--- config.mk ---
export PLATFORM = ihp-sg13g2
export DESIGN_NAME = pip_exu_issue_fifo
export DESIGN_NICKNAME = d
export VERILOG_FILES = /design/src/rtl/pip_exu_issue_fifo.sv
export SDC_FILE = /design/constraint.sdc
export NUM_CORES = 1
export LEC_CHECK = 0
export BUFFER_PORTS_ARGS = -buffer_cell sg13g2_buf_2
export CAP_MARGIN = 5
export CORE_MARGIN = 18
export CORE_UTILIZATION = 63
export CTS_BUF_LIST = sg13g2_buf_16
export DETAILED_ROUTE_END_ITERATION = 8
export PLACE_DENSITY_LB_ADDON = 0.08
export SLEW_MARGIN = 20
export SYNTH_ARGS = -nofsm -noshare
export SYNTH_HDL_FRONTEND = slang
export SYNTH_SLANG_ARGS = --single-unit
--- constraint.sdc ---
create_clock -name clk_i -period 2.3 [get_ports clk_i]
set_input_delay 0.46 -clock clk_i [delete_from_list [all_inputs] [get_ports clk_i]]
set_output_delay 0.46 -clock clk_i [all_outputs]
set_load 0.03 [all_outputs]
--- src/rtl/pip_exu_issue_fifo.sv ---
// In-order issue FIFO between dispatch and one EXU, with valid/full handshakes and a pipeline flush.
// Optional same-cycle bypass on an empty FIFO is enabled by defining PIP_EXU_BYPASS_EN.
module pip_exu_issue_fifo #(
  parameter int XLEN   = 64,
  parameter int DEPTH  = 4,
  parameter int ITAG_W = 8
) (
  input  logic                       clk_i,
  input  logic                       arst_n_i,
  input  logic                       flush_i,
  input  logic                       in_valid_i,
  output logic                       in_full_o,
  input  logic [XLEN-1:0]            in_data1_i,
  input  logic [XLEN-1:0]            in_data2_i,
  input  logic [XLEN-1:0]            in_pc_i,
  input  logic [19:0]                in_imm20_i,
  input  logic [4:0]                 in_opcode_i,
  input  logic [9:0]                 in_funct_i,
  input  logic [ITAG_W-1:0]          in_itag_i,
  output logic                       out_valid_o,
  input  logic                       out_full_i,
  output logic [XLEN-1:0]            out_data1_o,
  output logic [XLEN-1:0]            out_data2_o,
  output logic [XLEN-1:0]            out_pc_o,
  output logic [19:0]                out_imm20_o,
  output logic [4:0]                 out_opcode_o,
  output logic [9:0]                 out_funct_o,
  output logic [ITAG_W-1:0]          out_itag_o,
  output logic [$clog2(DEPTH):0]     count_o
);

  localparam int PTR_W = $clog2(DEPTH);
  localparam int CNT_W = PTR_W + 1;
  localparam int PL_W  = 3 * XLEN + 20 + 5 + 10 + ITAG_W;

  logic [PL_W-1:0]  mem_r [DEPTH];
  logic [PTR_W-1:0] wr_ptr_r;
  logic [PTR_W-1:0] rd_ptr_r;
  logic [CNT_W-1:0] count_r;

  logic             empty_s;
  logic             full_s;
  logic             bypass_s;
  logic             push_s;
  logic             pop_s;
  logic [PL_W-1:0]  in_pl_s;
  logic [PL_W-1:0]  out_pl_s;

  assign in_pl_s = {in_data1_i, in_data2_i, in_pc_i, in_imm20_i, in_opcode_i, in_funct_i, in_itag_i};
  assign empty_s = (count_r == {CNT_W{1'b0}});
  assign full_s  = (count_r == CNT_W'(DEPTH));

`ifdef PIP_EXU_BYPASS_EN
  // A bypassed entry is consumed by the EXU directly and never occupies a slot.
  assign bypass_s = empty_s & in_valid_i & ~out_full_i & ~flush_i;
`else
  assign bypass_s = 1'b0;
`endif

  // Full is judged on the registered count, so a same-cycle pop never frees room for a push.
  assign push_s = in_valid_i & ~full_s & ~bypass_s;
  assign pop_s  = ~empty_s & ~out_full_i;

  // Pointer and occupancy state; flush overrides any concurrent push or pop.
  always_ff @(posedge clk_i or negedge arst_n_i) begin
    if (!arst_n_i) begin
      wr_ptr_r <= {PTR_W{1'b0}};
      rd_ptr_r <= {PTR_W{1'b0}};
      count_r  <= {CNT_W{1'b0}};
    end else if (flush_i) begin
      wr_ptr_r <= {PTR_W{1'b0}};
      rd_ptr_r <= {PTR_W{1'b0}};
      count_r  <= {CNT_W{1'b0}};
    end else begin
      if (push_s) begin
        wr_ptr_r <= wr_ptr_r + PTR_W'(1);
      end
      if (pop_s) begin
        rd_ptr_r <= rd_ptr_r + PTR_W'(1);
      end
      case ({push_s, pop_s})
        2'b10:   count_r <= count_r + CNT_W'(1);
        2'b01:   count_r <= count_r - CNT_W'(1);
        default: count_r <= count_r;
      endcase
    end
  end

  // Payload storage is deliberately left unreset; the output mux hides stale slots.
  always_ff @(posedge clk_i) begin
    if (push_s && !flush_i) begin
      mem_r[wr_ptr_r] <= in_pl_s;
    end
  end

  // Head payload selection: bypass, stored head, or zero when nothing is valid.
  always_comb begin
    out_pl_s = {PL_W{1'b0}};
    if (bypass_s) begin
      out_pl_s = in_pl_s;
    end else if (!empty_s) begin
      out_pl_s = mem_r[rd_ptr_r];
    end else begin
      out_pl_s = {PL_W{1'b0}};
    end
  end

  assign {out_data1_o, out_data2_o, out_pc_o, out_imm20_o, out_opcode_o, out_funct_o, out_itag_o} = out_pl_s;
  assign out_valid_o = ~empty_s | bypass_s;
  assign in_full_o   = full_s;
  assign count_o     = count_r;

endmodule

After elaboration in Yosys (flattened, before gate mapping)

Memories as Yosys holds them, arrays and structs flattened.
Index checks and enable logic that the tools add are counted.

Flip-flop bits (word level): 7
Latch bits: 0
Memory bits (writable): 940
ROM bits: 0
Input port bits: 240
Output and inout port bits: 240
Memories: 1

Memories:

| memory | words | width | read ports | clocked after memory_dff | wr ports | line | text |
|---|---|---|---|---|---|---|---|
| mem_r  | 4     | 235   | 1          | 0                        | 1        | 36   | `logic [PL_W-1:0] mem_r [DEPTH];` |

Add/sub/neg operators: 4
Multiply operators: 0
Divide/modulo/power cells: 0
Magnitude comparators: 0
Equal/unequal tests: 3
Shift operators: 0
Multiplexer cells: 9
Bitwise operators: 5
Reduce and logical (&&, ||, !) cells: 6

Operators by type and width:

| cell                | count |
|---|---|
| $mux 235            | 1 |
| $mux 2              | 4 |
| $pmux 3 s2          | 1 |
| $add 2x1->2 const B | 2 |
| $reduce_bool 2->1   | 2 |
| $add 3x1->3 const B | 1 |
| $eq 3x3->1 const B  | 1 |
| $logic_not 3->1     | 1 |
| $mux 3              | 1 |
| $not 1->1           | 3 |
| $reduce_bool 3->1   | 1 |
| $sub 3x1->3 const B | 1 |
| $and 1x1->1         | 2 |
| $eq 2x1->1 const B  | 1 |
| $eq 2x2->1 const B  | 1 |
| $mux 1              | 2 |
| $logic_and 1x1->1   | 1 |
| $logic_not 1->1     | 1 |

Logic depth before layout (Yosys ltp)

Gate-level depths: netlist of run 1.

Depth in word-level cells: 6
Gate-level depth with buffers: 8
Mapped depth without buffers: 4

Worst setup path after synthesis of run 1

No wires, ideal clock.

Kind: flip-flop to output port
Start point: reg rd_ptr_r[0]
End point: out out_data1_o[0]
Data arrival time: 1.019 ns
Data required time: 1.840 ns
Slack: 0.821 ns
Cell stages (with the launch flop): 6
Path buffers: 3
Cells stage by stage: dfrbpq_1 -> buf_2 -> buf_2 -> buf_2 -> mux4_1 -> nor2b_1

Word-level cells in the longest chain between the ends: 2

Ends and longest elaborated chain:

| what                     | line | text |
|---|---|---|
| start: declaration       | 38   | `logic [PTR_W-1:0] rd_ptr_r;` |
| start signal: assignment | 68   | `rd_ptr_r <= {PTR_W{1'b0}};` |
| start signal: assignment | 72   | `rd_ptr_r <= {PTR_W{1'b0}};` |
| start signal: assignment | 79   | `rd_ptr_r <= rd_ptr_r + PTR_W'(1);` |
| $mem_v2 4x235            | -    |  |
| $mux 235                 | 101  | `end else if (!empty_s) begin` |
| end: declaration         | 22   | `output logic [XLEN-1:0] out_data1_o,` |

Every way passes these cells.

Worst setup path in the final report of run 1

Start point: reg rd_ptr_r[0]
End point: out out_data1_o[58]

The elaborated chain is that of the path after synthesis.

==> results of run 1 <==
[critical path, cell delays in order (launching register included)]
cell      delay, ps
dfrbpq_1        210
buf_8           110
buf_8            90
buf_1           310
mux4_1          360
nor2b_1         100
buf_2           120
[layer usage]
| layer | vias up | GRT usage, % | wire length (um) |
|---|---|---|---|
| Metal2 | 11890 | 31.32 | 81950 |
| Metal4 | 0 | 0.1262 | 1853 |
| Metal1 | 13160 | - | - |
| Metal3 | 247 | 19.83 | 65350 |
| Metal5 | - | 0 | 0 |
[timing repair]
| item | CTS | global route |
|---|---|---|
| endpoints found under the hold margin | 0 | 0 |
| endpoints found under the setup margin | 66 | 29 |
| gates resized for setup | 6 | 4 |
[sequential cells by signal, summed over array words and instances, names as in the netlist]
register  cells
mem_r       940
count_o       3
wr_ptr_r      2
rd_ptr_r      2
[power groups by stage]
stage	combinational, W	clock (W)	sequential [W]
global route	0.00743	0.0171	0.0304
finish	0.00695	0.0164	0.0301
detailed placement	0.00684	0	0.0302
global placement	0.00667	0	0.0300
CTS	0.00695	0.0165	0.0301
floorplan	0.00539	0	0.0295
[per-stage QoR]
step	power, W	hold slack (ps)	cell area, sq um	util [%]	setup slack (ps)
finish	0.05345	232.9	97200	78.27	133.0
global placement	0.03663	307.5	89090	71.74	356.7
CTS	0.05351	186.6	97190	78.26	18.36
global route	0.05495	182.5	97200	78.27	6.622
detailed placement	0.03707	309.1	89100	71.75	182.4
floorplan	0.03492	298.6	85600	-	821.1
[worst paths after layout]
kind	start	to	slack (ps)	cells past startpoint
setup / recovery	rd_ptr_r[0]$_DFFE_PN0P_	out_data1_o[58]	130	6
hold / removal	flush_i	wr_ptr_r[0]$_DFFE_PN0P_	230	2
setup reg to reg	count_o[2]$_DFFE_PN0P_	mem_r[1][223]$_DFFE_PP_	590	7
hold reg to reg	mem_r[0][179]$_DFFE_PP_	mem_r[0][179]$_DFFE_PP_	310	1
max in group asynchronous	arst_n_i	rd_ptr_r[1]$_DFFE_PN0P_	1960	1
min in group asynchronous	arst_n_i	rd_ptr_r[0]$_DFFE_PN0P_	310	1
[cell type report]
type,count,share of cell area [%]
flip-flops and latches,947,47.73
multi-input cells,1452,29.39
clock buffers,178,8.306
repair buffers,826,7.524
tie cells,940,7.018
inverters,6,0.03547
[kinds of logic (layout without fill, tap and decap cells)]
logic type / count (synthesis) / count (layout)
AOI/OAI and AO/OA: 10 / 10
other: 1 / 940
and+or+nand+nor: 263 / 263
DFF: 947 / 947
xor gates and xnor gates: 4 / 4
muxes: 1175 / 1175
buffers and inverters: 203 / 1010
[cell usage in the layout (no fill, tap or decap), drive strengths merged]
cell,instances
nor3,4
o21ai,4
nand2,1
dfrbpq,947
a22oi,1
xor2,1
mux4,235
nand3b,1
a221oi,1
and2,3
inv,6
nand2b,2
mux2,940
xnor2,3
nand3,7
tiehi,940
or3,1
nor2b,235
a21oi,4
nor2,7
nand4,2
buf,1004
==> flow_metrics.env, run 1 <==
export IMPL_status="finished with violations"
export IMPL_violations="max-fanout violations"
export IMPL_cts_buffers=168
export IMPL_clock_sinks=947
export IMPL_drt_initial_drc_count=1132
export IMPL_synth_area_mux_share_pct=33.01
export IMPL_finalHoldViolCount=0
export IMPL_std_cell_rows=93
export IMPL_synth_top_area_share_pct=58.88
export IMPL_synth_seq_cells=947
export IMPL_skew_ps=9.057
export IMPL_clk_latency_ps=400
export IMPL_grt_max_degree=17
export IMPL_rsz0062_at_grt="false"
export IMPL_period_minus_slack_ps=2167
export IMPL_finalSetupTns_ps=0
export IMPL_nets=4581
export IMPL_startpoint_type="register"
export IMPL_worstMarginPinSlew_ps=368.4
export IMPL_switching_share_pct=17.67
export IMPL_die_width_um=389.6
export IMPL_slew_headroom_pct=85.31
export IMPL_drc=0
export IMPL_vias_per_cell=5.815
export IMPL_htreeDepth=5
export IMPL_synth_largest_area_cell="dfrbpq_1"
export IMPL_slew_violations=0
export IMPL_ys_flop_type="dfrbpq_1"
export IMPL_setup_viol=0
export IMPL_critPathMaxFanout=8
export IMPL_timing_fmax_mhz=461.5
export IMPL_p_comb_share_pct=13.0
export IMPL_cts_max_path_buffers=4
export IMPL_dp_cells=4171
export IMPL_drtPass1Iterations=5
export IMPL_root_buffer="buf_16"
export IMPL_area_delta_synth_final_pct=23.37
export IMPL_synth_warnings=1
export IMPL_criticalPathCategory="reg -> out"
export IMPL_core_area_sq_um=124200
export IMPL_syn_inst=2603
export IMPL_place_hpwl_um=114700
export IMPL_power_density_nw_per_um2=549.9
export IMPL_arrival_ps=1710
export IMPL_grt_pass1_vias=28400
export IMPL_taps=0
export IMPL_nFillCells=4342
export IMPL_ys_seq_area_share_pct=58.88
export IMPL_final_cells=4349
export IMPL_synth_most_common_cell="dfrbpq_1"
export IMPL_portBuffers=479
export IMPL_drive_above_1_share_pct=17.43
export IMPL_postRouteAntennaNets=0
export IMPL_synthesis_area_sq_um=78790
export IMPL_cts_tree="done"
export IMPL_register_area_sq_um=46390
export IMPL_finalCritPeriodShare_pct=94.22
export IMPL_multi_input_area_sq_um=28560
export IMPL_die_h_um=389.6
export IMPL_cts_setup_buffers=0
export IMPL_synth_comb_area_leader="multiplexers"
export IMPL_synth_xor_area_share_pct=0.07369
export IMPL_dr_total_vias=25290
export IMPL_drt_wl_total_um=149100
export IMPL_p_int_w=0.04400
export IMPL_p_switching_w=0.009447
export IMPL_cap_violations=0
export IMPL_io_pins=480
export IMPL_worstPathRequired_ps=1840
export IMPL_clk_pin_slew_worst_paths_ps=20
export IMPL_syn_avg_cell_area_sq_um=30.27
export IMPL_diodes=0
export IMPL_yosys_top_cells_area="dfrbpq_1 59%, mux2_1 22%, mux4_1 11%, nor2b_1 2.7%, buf_8 2.2%"
export IMPL_clock_power_share_pct=30.7
export IMPL_p_seq_share_pct=56.3
export IMPL_leakagePower_nw=2533
export IMPL_yosysUniqueCellTypes=29
export IMPL_drt_wirelength_per_cell_um=34.29
export IMPL_synth_compound_area_share_pct=0.1312
export IMPL_initial_core_util_pct=63.44
export IMPL_dieArea_sq_um=151800
export IMPL_grt_pass1_wl_um=224900
export IMPL_synthSimpleGateAreaFrac_pct=3.028
export IMPL_endpoint_kind="output port"
export IMPL_antenna_found_initial=0
export IMPL_synth_cells_most_frequent="947 x dfrbpq_1, 940 x mux2_1, 235 x mux4_1, 235 x nor2b_1, 73 x buf_8"
export IMPL_place_congestion=0.5748
export IMPL_cts_hold_buf=0
export IMPL_grt_remaining_overflow=0
export IMPL_ir_worst_vdd_mv=11.37
export IMPL_hp_class="in -> reg"
export IMPL_grtUsageTotal_pct=12.54
export IMPL_drv_fanout=1
(Power assumes the default switching activity.)
==> run 2: changes to the inputs <==
--- a/config.mk
+++ b/config.mk
@@ -12,6 +12,7 @@
 export CTS_BUF_LIST = sg13g2_buf_16
 export DETAILED_ROUTE_END_ITERATION = 8
 export PLACE_DENSITY_LB_ADDON = 0.08
+export REMOVE_ABC_BUFFERS = 1
 export SLEW_MARGIN = 20
 export SYNTH_ARGS = -nofsm -noshare
 export SYNTH_HDL_FRONTEND = slang
==> run 2 against run 1 <==
Effect of this change: clock power is essentially flat; the flow still finishes with violations (max-fanout violations); largest power group unchanged; worst setup slack gained 13 ps; register-to-register slack lost 150 ps; cell count shrank 0.46%.
==> flow_metrics.env, run 2 (synthesis results as in run 1) <==
export IMPL_dp_cells=4151
export IMPL_slew_violations=0
export IMPL_postRouteAntennaNets=0
export IMPL_taps=0
export IMPL_cts_buffers=168
export IMPL_place_ws_ps=265.8
export IMPL_cts_setup_buffers=0
export IMPL_final_cell_mix="946 x dfrbpq_1, 940 x mux2_1, 940 x tiehi, 550 x buf_2"
export IMPL_initial_core_util_pct=63.44
export IMPL_die_h_um=389.6
export IMPL_portBuffers=479
export IMPL_drt_wl_total_um=148100
export IMPL_drt_wirelength_per_cell_um=34.21
export IMPL_grt_pass1_wl_um=222900
export IMPL_fin_hold_ws_ps=255.7
export IMPL_drive_above_1_share_pct=17.76
export IMPL_final_critical_path_setup_slack_ps=145.7
export IMPL_timing_fmax_mhz=464.2
export IMPL_root_buffer="buf_16"
export IMPL_crit_path_frequent_cell="buf_2"
export IMPL_startpoint_type="register"
export IMPL_power_density_nw_per_um2=550.3
export IMPL_grtUsageTotal_pct=12.39
export IMPL_cts_tree="done"
export IMPL_drc=0
export IMPL_violations="max-fanout violations"
export IMPL_grt_max_degree=17
export IMPL_io_pins=480
export IMPL_clock_sinks=947
export IMPL_final_common_cell="dfrbpq_1"
export IMPL_dieArea_sq_um=151800
export IMPL_drtPass1Iterations=5
export IMPL_area_delta_synth_final_pct=23.27
export IMPL_cpMaxStageDelayCell="mux4_1"
export IMPL_arrival_ps=1690
export IMPL_setup_viol=0
export IMPL_vias_per_cell=5.839
export IMPL_finalHoldViolCount=0
export IMPL_antenna_found_initial=0
export IMPL_place_congestion=0.5590
export IMPL_drv_fanout=1
export IMPL_nets=4561
export IMPL_final_cells=4329
export IMPL_worstPathRequired_ps=1840
export IMPL_top_register="mem_r"
export IMPL_crit_chain="buf_2 -> buf_2 -> mux4_1 -> nor2b_1 -> buf_2"
export IMPL_hp_class="in -> reg"
export IMPL_endpoint_kind="output port"
export IMPL_htreeDepth=5
export IMPL_ir_worst_vdd_mv=7.642
export IMPL_reg2reg_slack_ps=440
export IMPL_cap_violations=0
export IMPL_die_width_um=389.6
export IMPL_grt_pass1_vias=28290
export IMPL_grt_remaining_overflow=0
export IMPL_dr_total_vias=25280
export IMPL_max_stage_delay_ps=290
export IMPL_status="finished with violations"
export IMPL_slew_headroom_pct=87.61
export IMPL_finalCritPeriodShare_pct=93.67
export IMPL_leakagePower_nw=2545
export IMPL_clk_latency_ps=400
export IMPL_rsz0062_at_grt="false"
export IMPL_cts_hold_buf=0
export IMPL_critPathMaxFanout=8
export IMPL_criticalPathCategory="reg -> out"
export IMPL_cts_max_path_buffers=4
export IMPL_period_minus_slack_ps=2154
export IMPL_place_hpwl_um=114300
export IMPL_worstMarginPinSlew_ps=310.7
export IMPL_clk_pin_slew_worst_paths_ps=20
export IMPL_skew_ps=9.870
export IMPL_drt_initial_drc_count=1124
export IMPL_diodes=0
export IMPL_largest_reg_flops=940
export IMPL_std_cell_rows=93
export IMPL_core_area_sq_um=124200
==> run 2: cell count changes in the layout (fill, tap and decap cells not counted) <==
cell / previous run / this run
buf_2: 546 / 550
buf_1: 251 / 220
buf_4: 16 / 22
buf_8: 13 / 14
==> run 2: layout make-up <==
type	count	area (sq um)
clock buffer	178	8074
sequential	947	46390
tie	940	6822
multi-input combinational	1452	28560
timing repair buffer	806	7236
inverter	6	34.47
fill	4291	27070
==> run 2: timing repair <==
action | 4_1_cts | 5_1_grt
endpoints found under the setup margin | 145 | 17
gates cloned | 0 | 0
pin swaps | 0 | 0
resized for setup | 3 | 12
==> run 2: layer usage <==
layer	global-route usage [%]	up-vias	wire (um)
Metal4	0.1728	0	1859
Metal1	-	13120	-
Metal5	0	-	0
Metal3	19.56	249	64380
Metal2	30.96	11910	81850
==> run 2: metrics by stage <==
stage / setup TNS (ps) / utilization, % / instance area, sq um / power (W)
2_1_floorplan: -7138450 / - / 81810 / 0.03708
3_3_place_gp: 0 / 71.65 / 88990 / 0.03665
3_5_place_dp: 0 / 71.66 / 89000 / 0.03709
4_1_cts: 0 / 78.17 / 97080 / 0.05351
5_1_grt: 0 / 78.21 / 97120 / 0.05490
6_report: 0 / 78.21 / 97120 / 0.05345
==> run 2: report_power, final <==
group | internal, W | switching, W
Sequential | 0.0284 | 0.00167
Clock | 0.0113 | 0.00515
Combinational | 0.00432 | 0.00262
==> run 2: path summary, 6_finish.rpt <==
kind	startpoint	depth (start not counted)	endpoint
min reg2reg	mem_r[1][194]$_DFFE_PP_	1	mem_r[1][194]$_DFFE_PP_
max reg2reg	count_o[2]$_DFFE_PN0P_	8	mem_r[1][206]$_DFFE_PP_
min in group asynchronous	arst_n_i	1	count_o[1]$_DFFE_PN0P_
max	rd_ptr_r[0]$_DFFE_PN0P_	5	out_pc_o[39]
max in group asynchronous	arst_n_i	1	count_o[0]$_DFFE_PN0P_
min	flush_i	2	count_o[1]$_DFFE_PN0P_
==> run 2: worst max-delay path, delay by kind of cell (launching register included) <==
family	cells	cell delay, ps
flops	1	270
mux	1	290
simple gates	1	90
buf+inv	3	630
==> run 3: changes to the inputs <==
==> constraint.sdc (replaced) <==
create_clock -name clk_i -period 2.3 [get_ports clk_i]
set_input_delay 0.115 -clock clk_i [delete_from_list [all_inputs] [get_ports clk_i]]
set_output_delay 0.115 -clock clk_i [all_outputs]
set_load 0.03 [all_outputs]
==> run 3 against run 2 <==
Effect of this change: the flow still finishes with violations (max-fanout violations); core utilization increased by 2.9 points; combinational power increased by 4.2%; via count is 4.3% higher; non-clock buffer count up 229; fmax up 3.1%; design area up 3.7%; register-to-register slack gained 90 ps; die area stayed put; sequential share of layout area decreased by 1.7 points; largest cell class unchanged; sequential power barely moved; hold slack got worse by 77 ps; worst setup slack improved by 65 ps; critical path type unchanged.
==> flow_metrics.env, run 3 (synthesis results as in run 1) <==
export IMPL_status="finished with violations"
export IMPL_violations="max-fanout violations"
export IMPL_die_width_um=389.6
export IMPL_setup_viol=0
export IMPL_io_pins=480
export IMPL_drtPass1Iterations=5
export IMPL_dr_total_vias=26370
export IMPL_cap_violations=0
export IMPL_grt_pass1_vias=29570
export IMPL_grtUsageTotal_pct=12.79
export IMPL_final_common_cell="dfrbpq_1"
export IMPL_drt_wl_total_um=152800
export IMPL_htreeDepth=5
export IMPL_drt_wirelength_per_cell_um=33.52
export IMPL_root_buffer="buf_16"
export IMPL_max_stage_delay_ps=280
export IMPL_skew_ps=11.69
export IMPL_portBuffers=479
export IMPL_cts_max_path_buffers=4
export IMPL_cts_setup_buffers=0
export IMPL_r2r_end="mem_r[2][31]$_DFFE_PP_"
export IMPL_grt_remaining_overflow=0
export IMPL_initial_core_util_pct=63.44
export IMPL_clk_latency_ps=400
export IMPL_finalCritPeriodShare_pct=90.84
export IMPL_place_congestion=0.5659
export IMPL_critPathMaxFanout=8
export IMPL_cts_tree="done"
export IMPL_nFillCells=3941
export IMPL_reg2reg_slack_ps=530
export IMPL_arrival_ps=1970
export IMPL_slew_violations=0
export IMPL_hp_class="in -> reg"
export IMPL_p_seq_share_pct=56.0
export IMPL_postRouteAntennaNets=0
export IMPL_hold_path_endpoint="count_o[2]$_DFFE_PN0P_"
export IMPL_startpoint_type="register"
export IMPL_taps=0
export IMPL_antenna_found_initial=2
export IMPL_cpMaxStageDelayCell="nor3_1"
export IMPL_drc=0
export IMPL_grt_pass1_wl_um=230600
export IMPL_worstPathRequired_ps=2180
export IMPL_min_path_cells=4
export IMPL_vias_per_cell=5.784
export IMPL_switching_share_pct=17.76
export IMPL_crit_path_frequent_cell="buf_1"
export IMPL_std_cell_rows=93
export IMPL_drt_initial_drc_count=1351
export IMPL_r2r_start="count_o[0]$_DFFE_PN0P_"
export IMPL_slew_headroom_pct=79.08
export IMPL_crit_chain="buf_1 -> nor3_1 -> buf_2 -> buf_4 -> buf_1 -> buf_1 -> nor2b_1 -> buf_2"
export IMPL_rsz0062_at_grt="false"
export IMPL_finalHoldViolCount=0
export IMPL_power_w=0.05375
export IMPL_period_minus_slack_ps=2089
export IMPL_p_switching_w=0.009544
export IMPL_leakagePower_nw=2419
export IMPL_endpoint_kind="output port"
export IMPL_nets=4790
export IMPL_power_density_nw_per_um2=533.4
export IMPL_reg2regPathDepth=7
export IMPL_largest_reg_flops=940
export IMPL_worstMarginPinSlew_ps=524.5
export IMPL_clk_pin_slew_worst_paths_ps=20
export IMPL_dieArea_sq_um=151800
export IMPL_die_h_um=389.6
export IMPL_grt_max_degree=17
export IMPL_criticalPathCategory="reg -> out"
export IMPL_area_delta_synth_final_pct=27.89
export IMPL_final_cell_mix="947 x dfrbpq_1, 940 x mux2_1, 940 x tiehi, 527 x buf_2, 250 x buf_1"
export IMPL_clock_power_share_pct=30.5
export IMPL_drive_above_1_share_pct=15.95
export IMPL_min_from="out_full_i"
export IMPL_drv_fanout=1
export IMPL_top_register="mem_r"
export IMPL_ir_worst_vdd_mv=6.105
export IMPL_core_area_sq_um=124200
export IMPL_timing_fmax_mhz=478.6
export IMPL_fin_hold_ws_ps=178.4
export IMPL_clock_sinks=947
export IMPL_p_int_w=0.04420
export IMPL_p_comb_share_pct=13.5
export IMPL_place_hpwl_um=114600
export IMPL_cts_buffers=168
[run 3: changes by cell type in the layout (fill, tap and decap cells not counted), sizes merged]
| cell | delta |
|---|---|
| antennanp | +1 |
| buf | -10 |
| dlygate4sd3 | +239 |
[run 3: power by group through the flow]
| stage | clock network, W | registers [W] | logic [W] |
|---|---|---|---|
| CTS | 0.0165 | 0.0301 | 0.00720 |
| global route | 0.0171 | 0.0304 | 0.00773 |
| floorplan | 0 | 0.0297 | 0.00742 |
| detailed placement | 0 | 0.0303 | 0.00683 |
| finish | 0.0164 | 0.0301 | 0.00723 |
| global placement | 0 | 0.0300 | 0.00666 |
[run 3: cell type report]
cell class / count / area, sq um / area share (%)
Multi-Input combinational cell: 1452 / 28560 / 28.34
Tie cell: 940 / 6822 / 6.771
Sequential cell: 947 / 46390 / 46.04
Inverter: 6 / 34.47 / 0.03421
Clock buffer: 178 / 8074 / 8.013
Antenna cell: 1 / 5.443 / 0.005402
Timing Repair Buffer: 1035 / 10870 / 10.79
[run 3: worst max-delay path by stage]
stage	startpoint	endpoint	cells after the start
4_1_cts	count_o[2]$_DFFE_PN0P_	out_data1_o[50]	8
6_report	count_o[2]$_DFFE_PN0P_	out_data2_o[59]	8
3_3_place_gp	count_o[0]$_DFFE_PN0P_	mem_r[2][205]$_DFFE_PP_	6
5_1_grt	count_o[2]$_DFFE_PN0P_	out_pc_o[11]	8
2_1_floorplan	count_o[0]$_DFFE_PN0P_	mem_r[3][0]$_DFFE_PP_	4
3_5_place_dp	in_valid_i	mem_r[2][206]$_DFFE_PP_	7
[run 3: critical path, delay by kind of cell, from the launching register on]
kind                   cells  cell delay [ps]
and+or+nand+nor            2              360
buffers and inverters      6             1030
DFF                        1              190
[run 3: repair_timing]
| item | CTS | global route |
|---|---|---|
| hold buffers | 239 | 0 |
| endpoints found under the hold margin | 952 | 0 |
| gates resized for setup | 0 | 0 |
| setup endpoints to repair | 0 | 0 |
[run 3: per-stage QoR]
step           utilization, %  instances  cell area (sq um)  setup TNS, ps  worst slack, ps
3_5_place_dp            71.48       4141              88780              0            475.1
2_1_floorplan               -       3345              81810       -7039920            -8845
5_1_grt                 81.13       4559             100800              0            16.60
3_3_place_gp            71.48       4141              88780              0            518.3
4_1_cts                 81.13       4558             100800              0            186.8
6_report                81.13       4559             100800              0            210.8
[run 3: per-layer routing]
layer   part of all wire (%)  routed length, um  global-route usage (%)  vias up
Metal1                     -                  -                       -    13590
Metal2                    55              83860                   31.95    12460
Metal3                    43              66250                   20.07      320
Metal4                   1.7               2572                  0.2743        4
Metal5                 0.089                136                 0.03767        -
